===== src/rtl/pipe_adder_pkg.sv =====
// Shared constants and helpers for the chunk-pipelined adder/subtractor.
// The PIPE_ADD_SAT_EN build uses the saturation helpers below.
package pipe_adder_pkg;

   localparam int unsigned DEF_WIDTH = 16;
   localparam int unsigned DEF_CHUNK = 4;
   localparam int unsigned MAX_W     = 64;

   function automatic int unsigned nstg(input int unsigned width, input int unsigned chunk);
      return width / chunk;
   endfunction

   // Largest positive two's-complement value of the given width
   function automatic logic [MAX_W-1:0] sat_max(input int unsigned width);
      return (MAX_W'(1) << (width - 1)) - MAX_W'(1);
   endfunction

   // Most negative two's-complement value of the given width
   function automatic logic [MAX_W-1:0] sat_min(input int unsigned width);
      return MAX_W'(1) << (width - 1);
   endfunction

endpackage


===== src/rtl/add_chunk_stage.sv =====
// One carry stage: resolves slice IDX of the sum and registers it along with
// the skewed operands, partial sum, carry and valid. PIPE_ADD_SAT_EN adds overflow/clamp on LAST.
module add_chunk_stage
   import pipe_adder_pkg::*;
#(
   parameter int unsigned WIDTH = DEF_WIDTH,
   parameter int unsigned CHUNK = DEF_CHUNK,
   parameter int unsigned IDX   = 0
`ifdef PIPE_ADD_SAT_EN
   ,
   parameter bit          LAST  = 1'b0
`endif
) (
   input  logic             clk,
   input  logic             rst_n,
   input  logic             adv,
   input  logic             prev_valid,
   input  logic [WIDTH-1:0] prev_a,
   input  logic [WIDTH-1:0] prev_b,
   input  logic [WIDTH-1:0] prev_sum,
   input  logic             prev_carry,
   output logic             valid,
   output logic [WIDTH-1:0] a,
   output logic [WIDTH-1:0] b,
   output logic [WIDTH-1:0] sum,
   output logic             carry
`ifdef PIPE_ADD_SAT_EN
   ,
   output logic             ovf
`endif
);

   localparam int unsigned LO = IDX * CHUNK;
   localparam int unsigned SW = CHUNK + 1;

   logic [CHUNK:0]   slice_c;
   logic [WIDTH-1:0] sum_c;
   logic [WIDTH-1:0] res_c;

   // Slice add; lower slices already resolved, upper slices still pending
   always_comb begin
      slice_c = SW'(prev_a[LO +: CHUNK]) + SW'(prev_b[LO +: CHUNK]) + SW'(prev_carry);
      sum_c   = prev_sum;
      sum_c[LO +: CHUNK] = slice_c[CHUNK-1:0];
   end

`ifdef PIPE_ADD_SAT_EN
   logic ovf_c;

   // Signed overflow and clamp, only meaningful once the MSB slice is known
   always_comb begin
      ovf_c = 1'b0;
      res_c = sum_c;
      if (LAST) begin
         ovf_c = (prev_a[WIDTH-1] == prev_b[WIDTH-1]) && (sum_c[WIDTH-1] != prev_a[WIDTH-1]);
         if (ovf_c) begin
            res_c = prev_a[WIDTH-1] ? WIDTH'(sat_min(WIDTH)) : WIDTH'(sat_max(WIDTH));
         end
      end
   end

   always_ff @(posedge clk or negedge rst_n) begin
      if (!rst_n) begin
         ovf <= 1'b0;
      end else if (adv) begin
         ovf <= ovf_c;
      end
   end
`else
   assign res_c = sum_c;
`endif

   always_ff @(posedge clk or negedge rst_n) begin
      if (!rst_n) begin
         valid <= 1'b0;
         a     <= '0;
         b     <= '0;
         sum   <= '0;
         carry <= 1'b0;
      end else if (adv) begin
         valid <= prev_valid;
         a     <= prev_a;
         b     <= prev_b;
         sum   <= res_c;
         carry <= slice_c[CHUNK];
      end
   end

endmodule


===== src/rtl/pipe_adder.sv =====
// Chunk-pipelined adder/subtractor with valid/ready flow control; all stages
// advance together. Define PIPE_ADD_SAT_EN for signed saturation and out_ovf.
module pipe_adder
   import pipe_adder_pkg::*;
#(
   parameter int unsigned WIDTH = DEF_WIDTH,
   parameter int unsigned CHUNK = DEF_CHUNK
) (
   input  logic             clk,
   input  logic             rst_n,
   input  logic             in_valid,
   output logic             in_ready,
   input  logic [WIDTH-1:0] in_a,
   input  logic [WIDTH-1:0] in_b,
   input  logic             in_cin,
   input  logic             in_sub,
   output logic             out_valid,
   input  logic             out_ready,
   output logic [WIDTH-1:0] out_sum,
   output logic             out_cout
`ifdef PIPE_ADD_SAT_EN
   ,
   output logic             out_ovf
`endif
);

   localparam int unsigned NSTG = nstg(WIDTH, CHUNK);

   logic             adv;
   logic             valid0_q;
   logic [WIDTH-1:0] a0_q;
   logic [WIDTH-1:0] b0_q;
   logic             cin0_q;

   logic             valid_w [NSTG+1];
   logic [WIDTH-1:0] a_w     [NSTG+1];
   logic [WIDTH-1:0] b_w     [NSTG+1];
   logic [WIDTH-1:0] sum_w   [NSTG+1];
   logic             carry_w [NSTG+1];
   logic             unused_tail;

   assign adv      = !out_valid || out_ready;
   assign in_ready = adv;

   // Input stage: fold subtract into inverted B with carry-in forced high
   always_ff @(posedge clk or negedge rst_n) begin
      if (!rst_n) begin
         valid0_q <= 1'b0;
         a0_q     <= '0;
         b0_q     <= '0;
         cin0_q   <= 1'b0;
      end else if (adv) begin
         valid0_q <= in_valid;
         a0_q     <= in_a;
         b0_q     <= in_sub ? ~in_b : in_b;
         cin0_q   <= in_sub | in_cin;
      end
   end

   assign valid_w[0] = valid0_q;
   assign a_w[0]     = a0_q;
   assign b_w[0]     = b0_q;
   assign sum_w[0]   = '0;
   assign carry_w[0] = cin0_q;

`ifdef PIPE_ADD_SAT_EN
   logic [NSTG-1:0] ovf_w;
   logic            unused_ovf;
   assign unused_ovf = ^ovf_w;
   assign out_ovf    = ovf_w[NSTG-1];
`endif

   for (genvar k = 0; k < NSTG; k++) begin : g_stg
      add_chunk_stage #(
         .WIDTH (WIDTH),
         .CHUNK (CHUNK),
         .IDX   (k)
`ifdef PIPE_ADD_SAT_EN
         ,
         .LAST  (k == NSTG - 1)
`endif
      ) u_stage (
         .clk        (clk),
         .rst_n      (rst_n),
         .adv        (adv),
         .prev_valid (valid_w[k]),
         .prev_a     (a_w[k]),
         .prev_b     (b_w[k]),
         .prev_sum   (sum_w[k]),
         .prev_carry (carry_w[k]),
         .valid      (valid_w[k+1]),
         .a          (a_w[k+1]),
         .b          (b_w[k+1]),
         .sum        (sum_w[k+1]),
         .carry      (carry_w[k+1])
`ifdef PIPE_ADD_SAT_EN
         ,
         .ovf        (ovf_w[k])
`endif
      );
   end

   // Operands leaving the last stage have no consumer
   assign unused_tail = ^{a_w[NSTG], b_w[NSTG]};

   assign out_valid = valid_w[NSTG];
   assign out_sum   = sum_w[NSTG];
   assign out_cout  = carry_w[NSTG];

endmodule

===== config.mk =====
export PLATFORM = ihp-sg13g2
export DESIGN_NAME = pipe_adder
export DESIGN_NICKNAME = d
export VERILOG_FILES = /design/src/rtl/pipe_adder_pkg.sv /design/src/rtl/add_chunk_stage.sv /design/src/rtl/pipe_adder.sv
export SDC_FILE = /design/constraint.sdc
export NUM_CORES = 1
export LEC_CHECK = 0
export BUFFER_PORTS_ARGS = -buffer_cell sg13g2_buf_2
export CORE_AREA = 24 24 188 191
export CTS_CLUSTER_SIZE = 6
export DETAILED_ROUTE_END_ITERATION = 8
export DIE_AREA = 0 0 212 215
export GPL_TIMING_DRIVEN = 0
export PLACE_DENSITY = 0.58
export SLEW_MARGIN = 15
export SYNTH_ARGS = -nofsm -noshare
export SYNTH_HDL_FRONTEND = slang
export SYNTH_SLANG_ARGS = --single-unit
export TNS_END_PERCENT = 1

===== constraint.sdc =====
create_clock -name clk -period 1.27 [get_ports clk]
set_input_delay 0.127 -clock clk [delete_from_list [all_inputs] [get_ports clk]]
set_output_delay 0.127 -clock clk [all_outputs]
set_load 0.05 [all_outputs]

== Word level (Yosys, flattened, before mapping) ==
Cells that the tools add are included.

* Flip-flop bits (word level): 178
* Word-level logic and storage cells: 35
* Output and inout port bits: 19

* Mux-type cells: 1
* Bitwise logic cells: 2
* Add/subtract/negate cells: 8
* Reductions and logical operators: 2

{| class="wikitable"
|+ Operator list
! operator !! number
|-
| adder 4 x 4 -> 5 bit || 4
|-
| adder 5 x 1 -> 5 bit || 4
|-
| two-way mux 16 bit || 1
|-
| NOT 16 bit || 1
|-
| zero test 1 bit || 1
|-
| logical OR 1 bit || 1
|-
| bitwise OR 1 bit || 1
|}

== Depth between registers and ports, before layout ==
Gate-level depths: netlist of the first run.

* Word-level depth: 2
* Gate-level depth with buffers: 7
* Mapped depth without buffers: 6

== Modules after synthesis ==
A second synthesis of the first run with hierarchy kept.

* Cells, all modules: 636
* Area, all modules: 17613.9 µm²

{| class="wikitable"
|+ Modules (own cells, without submodules)
! module !! sequential area each (µm²) !! area an instance (µm²) !! instances !! cells an instance
|-
| add_chunk_stage at g_stg[1].u_stage ... || 2449.4 || 3697.6 || 2 || 135
|-
| add_chunk_stage at g_stg[3].u_stage || 2449.4 || 3754.0 || 1 || 138
|-
| add_chunk_stage at g_stg[0].u_stage || 2449.4 || 3703.1 || 1 || 135
|-
| pipe_adder || 1665.6 || 2761.5 || 1 || 93
|}

== Worst setup path after synthesis of the first run ==
OpenSTA, ideal clock, no wires.

* Path kind: reg2reg
* Start: register g_stg[3].u_stage.valid
* End: register a0_q[2]
* Clock period less this slack: 1090 ps
* Data arrival time: 958 ps
* Stages on the path, launching flop included: 7
* Buffers on the path: 3
* Setup slack: 180 ps
* Cells stage by stage: dfrbpq_1 > nor2b_1 > buf_2 > inv_4 > buf_4 > buf_2 > o21ai_1

* Word-level cells in the longest chain between the ends: 2

{| class="wikitable"
|+ RTL lines
! item !! line !! text
|-
| start, declared || add_chunk_stage.sv:22 || <nowiki>output logic valid,</nowiki>
|-
| start signal, assigned || add_chunk_stage.sv:81 || <nowiki>valid <= prev_valid;</nowiki>
|-
| zero test 1 bit || pipe_adder.sv:42 || <nowiki>assign adv = !out_valid || out_ready;</nowiki>
|-
| logical OR 1 bit || pipe_adder.sv:42 ||
|-
| via in_ready || pipe_adder.sv:12 || <nowiki>output logic in_ready,</nowiki>
|-
| end signal, assigned || pipe_adder.sv:54 || <nowiki>a0_q <= in_a;</nowiki>
|-
| end, declared || pipe_adder.sv:31 || <nowiki>logic [WIDTH-1:0] a0_q;</nowiki>
|}

The timed path passes the listed nets, and every way through them passes these cells.
A chain may end at the register's enable or synchronous reset.

== Final worst setup path of the first run ==
* Start: register g_stg[3].u_stage.valid
* End: output in_ready

* Word-level cells in the longest chain between the ends: 2

{| class="wikitable"
|+ RTL lines
! item !! line
|-
| zero test 1 bit || pipe_adder.sv:42
|-
| logical OR 1 bit || pipe_adder.sv:42
|-
| end, declared || pipe_adder.sv:12
|}

Every way passes these cells.

==> flow_metrics.env, run 1 <==
export IMPL_cp_startpoint="g_stg[3].u_stage.valid"
export IMPL_critPathKind="reg -> out"
export IMPL_ys_types=32
export IMPL_wl_metal2_um=10700
export IMPL_hold_violations=0
export IMPL_endpoint="in_ready"
export IMPL_synth_mux_area_frac=0.154
export IMPL_hold_ws_ps=40.4
export IMPL_initial_core_util=0.398
export IMPL_drt_pass1_iter_count=4
export IMPL_synth_top_cell_area_share=0.601
export IMPL_final_setup_viol_count=1
export IMPL_syn_avg_cell_area_um2=22.7
export IMPL_rsz0062_at_grt="true"
export IMPL_crit_required_ps=1140
export IMPL_place_ws_ps=-387
export IMPL_yosys_top_cells_area="dfrbpq_1 (60%), mux2_1 (15%), xnor2_1 (4.4%)"
export IMPL_clkSlewWorstSetupHoldPaths_ps=20
export IMPL_cp_num_buf_inv=7
export IMPL_hold_path_class="in -> reg"
export IMPL_num_rows=43
export IMPL_clk_latency_ps=370
export IMPL_grt_pass1_vias=4210
export IMPL_synth_cells=467
export IMPL_drt_iter0_markers=136
export IMPL_drt_total_wl_um=19500
export IMPL_die_width_um=212
export IMPL_vias=3922
export IMPL_register_area_um2=6370
export IMPL_dieArea_um2=45600
export IMPL_max_freq_mhz=783
export IMPL_cts_sinks=130
export IMPL_clock_path_buffers=3
export IMPL_ys_seq_area_frac=0.601
export IMPL_via_per_inst=5.95
export IMPL_post_drt_wl_per_cell_um=29.6
export IMPL_synth_xor_area_frac=0.0616
export IMPL_clock_skew_ps=5.66
export IMPL_netlist_area_um2=10600
export IMPL_final_common_cell="dfrbpq_1"
export IMPL_ios=57
export IMPL_rrSetupSlack_ps=50
export IMPL_power_mw=18.8
export IMPL_crit_chain="nor2b_2, buf_8, inv_8, buf_16, buf_16, buf_16, buf_16, buf_16"
export IMPL_dr_wl_metal3_um=8350
export IMPL_synth_comb_area_leader="multiplexers"
export IMPL_gp_congestion=0.494
export IMPL_overflow=0
export IMPL_grt_pass1_wl_um=29800
export IMPL_power_leakage_nw=928
export IMPL_finalNetCount=697
export IMPL_h_tree_depth=5
export IMPL_yosys_area_share_simple=0.0654
export IMPL_grt_use_total=0.0587
export IMPL_drive_gt1_frac=0.243
export IMPL_grt_max_degree=17
export IMPL_r2r_end="g_stg[1].u_stage.a[15]"
export IMPL_cts_tree="built"
export IMPL_syn_nets=505
export IMPL_n_tap_cell=0
export IMPL_dp_hpwl_um=14000
export IMPL_setup_slack_ps=-7.54
export IMPL_start_kind="flop"
export IMPL_max_cap_violations=0
export IMPL_numCtsBuffers=49
export IMPL_antennaDiodeCount=0
export IMPL_worst_r2r_cell_count=7
export IMPL_violations="fanout limit, setup timing"
export IMPL_fill_cells=1413
export IMPL_cts_root_buffer="buf_8"
export IMPL_tightestPinTransition_ps=274
export IMPL_slew_violations=0
export IMPL_max_stage_delay_ps=180
export IMPL_core_region_area_um2=26600
export IMPL_fin_crit_sh=1.01
export IMPL_final_cell_mix="dfrbpq_1 (130), mux2_1 (89), buf_2 (81)"
export IMPL_die_h_um=215
export IMPL_worst_path_max_delay_cell="dfrbpq_1"
export IMPL_synthToLayoutAreaGrowth_pct=30.1
export IMPL_critPathMaxFanout=6
export IMPL_placement_io_buffers=55
export IMPL_yosysWarnings=1
export IMPL_ys_ff_latch=130
export IMPL_p_per_area_nw_per_um2=1370
export IMPL_r2r_start="g_stg[3].u_stage.valid"
export IMPL_irDropWorstVdd_mv=10.2
export IMPL_multiInputGateArea_um2=3730
export IMPL_drv_fanout=1
export IMPL_run_status="finished with violations"
export IMPL_crit_path_end_kind="primary output"
export IMPL_drtAntennaViolNets=0
export IMPL_cp_data_arrival_time_ps=1150
export IMPL_synth_compound_area_frac=0.0704
export IMPL_fin_crit_ps=1280
export IMPL_max_slew_margin_rel=0.891
export IMPL_antenna_found_initial=0
export IMPL_crit_top_cell="buf_16"
export IMPL_synth_area_leader_cell="dfrbpq_1"
export IMPL_critical_path_depth=8
export IMPL_crit_family="buffers and inverters"
export IMPL_dr_wl_metal4_um=380
export IMPL_drc=0
==> metal layers <==
metal	global-route usage	vias to the layer above	part of all wire
Metal4	0	0	0.020
Metal5	0	-	0
Metal2	0.150	1773	0.55
Metal1	-	2096	-
Metal3	0.0916	53	0.43
==> cell usage after synthesis, drive strengths merged <==
cell / n
o21ai: 47
nor3: 5
mux2: 90
nor2b: 1
nand4: 1
a221oi: 3
and2: 1
nand3: 3
a21oi: 18
inv: 9
nand2: 46
a21o: 5
nor2: 13
or2: 5
buf: 33
and4: 1
or3: 1
nand2b: 4
nand3b: 2
xnor2: 32
or4: 1
dfrbpq: 130
xor2: 13
a22oi: 3
==> flip-flops by register name, indices dropped and copies added (netlist names) <==
register,flops
g_stg.u_stage.sum,40
a0_q,16
g_stg.u_stage.b,24
g_stg.u_stage.carry,4
cin0_q,1
b0_q,16
valid0_q,1
g_stg.u_stage.a,24
g_stg.u_stage.valid,4
==> stage by stage <==
stage	std cells	setup TNS [ps]	cell area [µm²]	utilization
2_1_floorplan	467	0	10600	-
3_3_place_gp	522	-85250	11100	0.417
3_5_place_dp	563	-22220	11400	0.428
4_1_cts	651	-70.0	13700	0.514
5_1_grt	659	-105	13800	0.518
6_report	659	-7.54	13800	0.518
==> cells by family after synthesis <==
group	count (synthesis)
AOI/OAI and AO/OA	76
DFF	130
muxes	90
xor gates and xnor gates	45
buffers and inverters	42
and+or+nand+nor	84
==> timing repair <==
item / 4_1_cts / 5_1_grt
hold buffers: 33 / 0
hold endpoints to repair: 33 / 0
pin swaps: 0 / 0
setup endpoints to repair: 93 / 46
setup buffers: 4 / 8
resized for setup: 27 / 10
==> tightest hold or removal path, cell delays in order <==
cell and delay [ps]:
buf_2 60, xnor2_1 110, o21ai_1 70
==> cell type report <==
type,count,share of cell area
clock inverter,2,0.000790
timing repair buffer,141,0.115
multi-input combinational,295,0.271
buffer,33,0.0383
clock buffer,49,0.109
inverter,9,0.00448
sequential,130,0.462
==> how the worst min path moves through the flow <==
| stage | depth (start not counted) | start | slack (ps) | to |
|---|---|---|---|---|
| floorplan | 0 | rst_n | 220 | a0_q[0] |
| global placement | 2 | b0_q[10] | 270 | b0_q[10] |
| detailed placement | 2 | g_stg[0].u_stage.sum[1] | 280 | g_stg[0].u_stage.sum[1] |
| CTS | 3 | in_b[4] | 5 | b0_q[4] |
| global route | 3 | in_b[4] | 20 | b0_q[4] |
| finish | 3 | in_b[4] | 40 | b0_q[4] |
==> report_power, final <==
group / switching, mW / internal [mW]
logic: 2.29 / 2.56
clock network: 1.49 / 3.73
registers: 0.710 / 8.05
Power figures use the tool's default switching activity.
==> run 2, diff against run 1 <==
--- a/config.mk
+++ b/config.mk
@@ -16,4 +16,4 @@
 export SYNTH_ARGS = -nofsm -noshare
 export SYNTH_HDL_FRONTEND = slang
 export SYNTH_SLANG_ARGS = --single-unit
-export TNS_END_PERCENT = 1
+export TNS_END_PERCENT = 100
==> run 2 against run 1 <==
The flow still finishes with violations (fanout limit, setup timing). Clock skew decreased by 1.5 ps. Core utilization decreased by 0.055 points. Sequential cell count unchanged. Routed wire length decreased by 0.13%. Largest cell class unchanged. Final area decreased by 0.11%. Fmax decreased by 0.55%. Global-route usage about the same. Cell count decreased by 0.30%. Sequential share of layout area about the same. Sequential power about the same. Worst hold slack got worse by 9.1 ps.
==> flow_metrics.env, run 2 (same netlist as run 1, synthesis figures left out) <==
export IMPL_place_ws_ps=-387
export IMPL_largest_register="g_stg.u_stage.sum"
export IMPL_drv_fanout=1
export IMPL_clock_path_buffers=3
export IMPL_placed_cell_area_um2=11400
export IMPL_final_setup_viol_count=1
export IMPL_critPathMaxFanout=6
export IMPL_max_cap_violations=0
export IMPL_critical_path_depth=8
export IMPL_grt_pass1_wl_um=29800
export IMPL_grt_max_degree=17
export IMPL_drt_iter0_markers=145
export IMPL_crit_chain="nor2b_2, buf_8, inv_8, buf_16, buf_16, buf_16, buf_16, buf_16"
export IMPL_drc=0
export IMPL_metal4_usage=0
export IMPL_gp_congestion=0.494
export IMPL_grt_use_metal2=0.150
export IMPL_fin_area_um2=13800
export IMPL_drt_pass1_iter_count=4
export IMPL_clkSlewWorstSetupHoldPaths_ps=20
export IMPL_ios=57
export IMPL_grt_pass1_vias=4212
export IMPL_clock_skew_ps=4.21
export IMPL_drtAntennaViolNets=0
export IMPL_numCtsBuffers=49
export IMPL_dieArea_um2=45600
export IMPL_top_regs="g_stg.u_stage.sum x40, g_stg.u_stage.a x24, g_stg.u_stage.b x24"
export IMPL_drt_total_wl_um=19400
export IMPL_n_tap_cell=0
export IMPL_via_per_inst=5.95
export IMPL_die_width_um=212
export IMPL_cts_sinks=130
export IMPL_fin_crit_sh=1.01
export IMPL_final_cell_mix="dfrbpq_1 (130), mux2_1 (89), buf_2 (81)"
export IMPL_crit_path_end_kind="primary output"
export IMPL_initial_core_util=0.398
export IMPL_post_drt_wl_per_cell_um=29.6
export IMPL_cts_root_buffer="buf_8"
export IMPL_max_slew_margin_rel=0.891
export IMPL_h_tree_depth=5
export IMPL_power_leakage_nw=929
export IMPL_drive_gt1_frac=0.244
export IMPL_vias=3909
export IMPL_cp_num_buf_inv=7
export IMPL_finalNetCount=695
export IMPL_hold_path_class="in -> reg"
export IMPL_max_freq_mhz=778
export IMPL_final_common_cell="dfrbpq_1"
export IMPL_die_h_um=215
export IMPL_cp_data_arrival_time_ps=1160
export IMPL_violations="fanout limit, setup timing"
export IMPL_synthToLayoutAreaGrowth_pct=29.9
export IMPL_slew_violations=0
export IMPL_multiInputGateArea_um2=3730
export IMPL_hold_path_depth=3
export IMPL_register_area_um2=6370
export IMPL_worst_r2r_cell_count=7
export IMPL_rrSetupSlack_ps=60
export IMPL_tightestPinTransition_ps=274
export IMPL_overflow=0
export IMPL_crit_required_ps=1140
export IMPL_setup_slack_ps=-14.6
export IMPL_dp_hpwl_um=14000
export IMPL_hold_ws_ps=31.4
export IMPL_critPathKind="reg -> out"
export IMPL_hold_violations=0
export IMPL_fin_crit_ps=1280
export IMPL_crit_family="buffers and inverters"
export IMPL_rsz0062_at_grt="true"
export IMPL_run_status="finished with violations"
export IMPL_largest_reg_flops=40
export IMPL_antenna_found_initial=0
export IMPL_p_per_area_nw_per_um2=1370
export IMPL_start_kind="flop"
export IMPL_cts_tree="built"
export IMPL_irDropWorstVdd_mv=10.2
export IMPL_worst_path_max_delay_cell="dfrbpq_1"
export IMPL_num_rows=43
export IMPL_crit_top_cell="buf_16"
export IMPL_max_stage_delay_ps=180
export IMPL_core_region_area_um2=26600
export IMPL_clk_latency_ps=370
export IMPL_grt_metal3_usage=0.0917
export IMPL_grt_use_total=0.0588
export IMPL_antennaDiodeCount=0
export IMPL_grt_busiest_layer="Metal2"
export IMPL_placement_io_buffers=55
export IMPL_fill_cells=1411
[run 2: cell types whose count changed in the layout (fill, tap and decap cells not counted)]
| cell | change |
|---|---|
| buf_1 | -2 |
[run 2: timing repair]
action                                  in CTS  in global routing
endpoints found under the setup margin      93                 46
hold buffers                                33                  0
gates cloned                                 0                  0
setup buffers                                4                  6
gates resized for setup                     28                  9
endpoints found under the hold margin       33                  0
[run 2: routing by layer]
metal	wire (µm)	vias up
Metal3	8330	49
Metal5	30	-
Metal2	10700	1765
Metal4	362	2
Metal1	-	2093
[run 2: path summary, 6_finish.rpt]
check                                   startpoint                       to
min in group asynchronous                    rst_n   g_stg[2].u_stage.b[15]
max reg2reg                 g_stg[3].u_stage.valid   g_stg[1].u_stage.a[15]
min reg2reg                g_stg[0].u_stage.sum[1]  g_stg[0].u_stage.sum[1]
max in group asynchronous                    rst_n                  a0_q[7]
max                         g_stg[3].u_stage.valid                 in_ready
min                                        in_b[4]                  b0_q[4]
[run 2: where the power goes]
| group | total [mW] | switching [mW] | internal [mW] |
|---|---|---|---|
| Combinational | 4.84 | 2.28 | 2.55 |
| Clock | 5.23 | 1.50 | 3.73 |
| Sequential | 8.76 | 0.711 | 8.05 |
| Total | 18.8 | 4.49 | 14.3 |
[run 2: stage by stage]
step	utilization	instances	power, mW	setup TNS (ps)
2_1_floorplan	-	467	12.1	0
3_3_place_gp	0.417	522	13.1	-85250
3_5_place_dp	0.428	563	13.3	-22220
4_1_cts	0.515	651	18.9	-68.6
5_1_grt	0.518	657	19.7	-112
6_report	0.518	657	18.8	-14.6
[run 2: final cells by class]
type,count,share of cell area
Buffer,33,0.0383
Clock buffer,49,0.109
Clock inverter,2,0.000791
Inverter,9,0.00448
Multi-Input combinational cell,295,0.271
Sequential cell,130,0.463
Timing Repair Buffer,139,0.114
[run 2: worst reg2reg max path, delay by kind of cell, from the launching register on]
kind	cells	stage delay, ps
buffers and inverters	5	630
DFF	1	170
muxes	1	200
and+or+nand+nor	1	90
==> run 3, diff against run 2 <==
--- a/config.mk
+++ b/config.mk
@@ -12,6 +12,7 @@
 export DIE_AREA = 0 0 212 215
 export GPL_TIMING_DRIVEN = 0
 export PLACE_DENSITY = 0.58
+export REMOVE_ABC_BUFFERS = 1
 export SLEW_MARGIN = 15
 export SYNTH_ARGS = -nofsm -noshare
 export SYNTH_HDL_FRONTEND = slang
==> run 3 against run 2 <==
Total power shrank 2.6%. The flow finishes with violations (fanout limit). Largest cell class unchanged. Highest routed layer is now Metal4. Non-clock buffer count shrank 14. Die area is the same. Final area shrank 2.2%. Critical path depth is the same.
==> flow_metrics.env, run 3 (same netlist as run 1, synthesis figures left out) <==
export IMPL_cts_root_buffer="buf_8"
export IMPL_max_cap_violations=0
export IMPL_drtAntennaViolNets=0
export IMPL_power_leakage_nw=937
export IMPL_cts_sinks=130
export IMPL_post_drt_wl_per_cell_um=26.6
export IMPL_wl_metal2_um=9000
export IMPL_max_freq_mhz=798
export IMPL_placed_cell_area_um2=11100
export IMPL_p_per_area_nw_per_um2=1360
export IMPL_clk_latency_ps=360
export IMPL_largest_register="g_stg.u_stage.sum"
export IMPL_start_kind="flop"
export IMPL_placement_io_buffers=56
export IMPL_crit_path_end_kind="primary output"
export IMPL_drv_fanout=1
export IMPL_rsz0062_at_grt="true"
export IMPL_cp_data_arrival_time_ps=1130
export IMPL_gp_congestion=0.488
export IMPL_run_status="finished with violations"
export IMPL_dieArea_um2=45600
export IMPL_clock_skew_ps=3.18
export IMPL_irDropWorstVdd_mv=10.9
export IMPL_grt_use_total=0.0524
export IMPL_clock_path_buffers=3
export IMPL_synthToLayoutAreaGrowth_pct=27.1
export IMPL_fin_crit_sh=0.987
export IMPL_dr_wl_metal3_um=7990
export IMPL_register_area_um2=6370
export IMPL_crit_required_ps=1140
export IMPL_top_regs="g_stg.u_stage.sum x40, g_stg.u_stage.a x24, g_stg.u_stage.b x24"
export IMPL_num_rows=43
export IMPL_largest_reg_flops=40
export IMPL_power_switching_mw=4.28
export IMPL_critPathKind="reg -> out"
export IMPL_final_setup_viol_count=0
export IMPL_clkSlewWorstSetupHoldPaths_ps=20
export IMPL_violations="fanout limit"
export IMPL_core_region_area_um2=26600
export IMPL_finalNetCount=681
export IMPL_grt_max_degree=17
export IMPL_via_per_inst=5.88
export IMPL_hold_ws_ps=18.0
export IMPL_hold_path_class="in -> reg"
export IMPL_n_tap_cell=0
export IMPL_drt_total_wl_um=17100
export IMPL_internal_power_mw=14.1
export IMPL_critPathMaxFanout=2
export IMPL_drt_pass1_iter_count=4
export IMPL_final_cell_mix="dfrbpq_1 (130), mux2_1 (89), buf_2 (64)"
export IMPL_dr_wl_metal4_um=134
export IMPL_drc=0
export IMPL_fin_crit_ps=1250
export IMPL_overflow=0
export IMPL_initial_core_util=0.398
export IMPL_grt_pass1_wl_um=27300
export IMPL_max_slew_margin_rel=0.879
export IMPL_drive_gt1_frac=0.205
export IMPL_numCtsBuffers=49
export IMPL_final_common_cell="dfrbpq_1"
export IMPL_ios=57
export IMPL_hold_violations=0
export IMPL_fin_area_um2=13500
export IMPL_clkPwrFrac=0.284
export IMPL_tightestPinTransition_ps=303
export IMPL_drt_iter0_markers=90
export IMPL_combPwrFrac=0.233
export IMPL_grt_pass1_vias=4194
export IMPL_fill_cells=1447
export IMPL_vias=3782
export IMPL_dp_hpwl_um=12100
export IMPL_antennaDiodeCount=0
export IMPL_die_width_um=212
export IMPL_die_h_um=215
export IMPL_antenna_found_initial=0
export IMPL_slew_violations=0
export IMPL_pwr_share_seq=0.483
export IMPL_h_tree_depth=5
export IMPL_p_sw_frac=0.233
export IMPL_cts_tree="built"
export IMPL_multiInputGateArea_um2=3730
## run 3: cell count changes in the layout (fill, tap and decap cells not counted)
cell	previous run	this run
buf_1	36	49
buf_16	22	19
buf_2	81	64
buf_4	10	5
buf_8	39	36
dlygate4sd3_1	33	34
inv_16	0	1
inv_8	1	0
## run 3: critical path: stages, from the launching register on
cell and delay (ps):
dfrbpq_1 180, buf_1 60, buf_1 70, buf_1 70
buf_1 60, buf_1 70, buf_1 80, buf_2 80
buf_8 80
## run 3: worst paths after layout
check	startpoint	to	slack (ps)	cells past startpoint
max	g_stg[3].u_stage.valid	out_valid	20	8
min reg2reg	g_stg[3].u_stage.sum[12]	g_stg[3].u_stage.sum[12]	280	2
min in group asynchronous	rst_n	g_stg[1].u_stage.sum[2]	220	3
max in group asynchronous	rst_n	g_stg[2].u_stage.sum[6]	350	6
min	in_sub	b0_q[13]	20	3
max reg2reg	g_stg[3].u_stage.valid	g_stg[0].u_stage.b[4]	100	8
## run 3: power groups by stage
stage / Clock [mW] / Sequential (mW) / Combinational (mW)
floorplan: 0 / 9.13 / 2.79
global placement: 0 / 8.73 / 3.84
detailed placement: 0 / 8.92 / 3.97
CTS: 5.27 / 8.89 / 4.32
global route: 5.49 / 9.06 / 4.69
finish: 5.20 / 8.86 / 4.28
## run 3: cell type report
class	instances	area share
Clock buffer	49	0.112
Multi-Input combinational cell	295	0.277
Sequential cell	130	0.473
Inverter	9	0.00580
Timing Repair Buffer	158	0.132
Clock inverter	2	0.000809
## run 3: timing repair
item	in CTS	in global routing
endpoints found under the hold margin	34	0
setup endpoints to repair	88	37
hold buffers	34	0
gates resized for setup	35	12
setup buffers	7	6
gates cloned	0	0
## run 3: stage by stage
stage	std cells	worst slack [ps]	utilization	TNS, ps	total power, mW
after floorplan	434	-2710	-	-291230	11.9
after CTS	639	-62.7	0.506	-77.8	18.5
after global routing	643	-107	0.506	-107	19.2
final	643	17.0	0.506	0	18.3
after global placement	490	-4250	0.401	-552630	12.6
after detailed placement	548	-652	0.416	-38820	12.9
## run 3: routing by layer
layer / part of all wire / vias up / GRT usage
Metal1: - / 2060 / -
Metal2: 0.53 / 1708 / 0.124
Metal3: 0.47 / 14 / 0.0896
Metal4: 0.0078 / 0 / 0
Metal5: 0 / - / 0
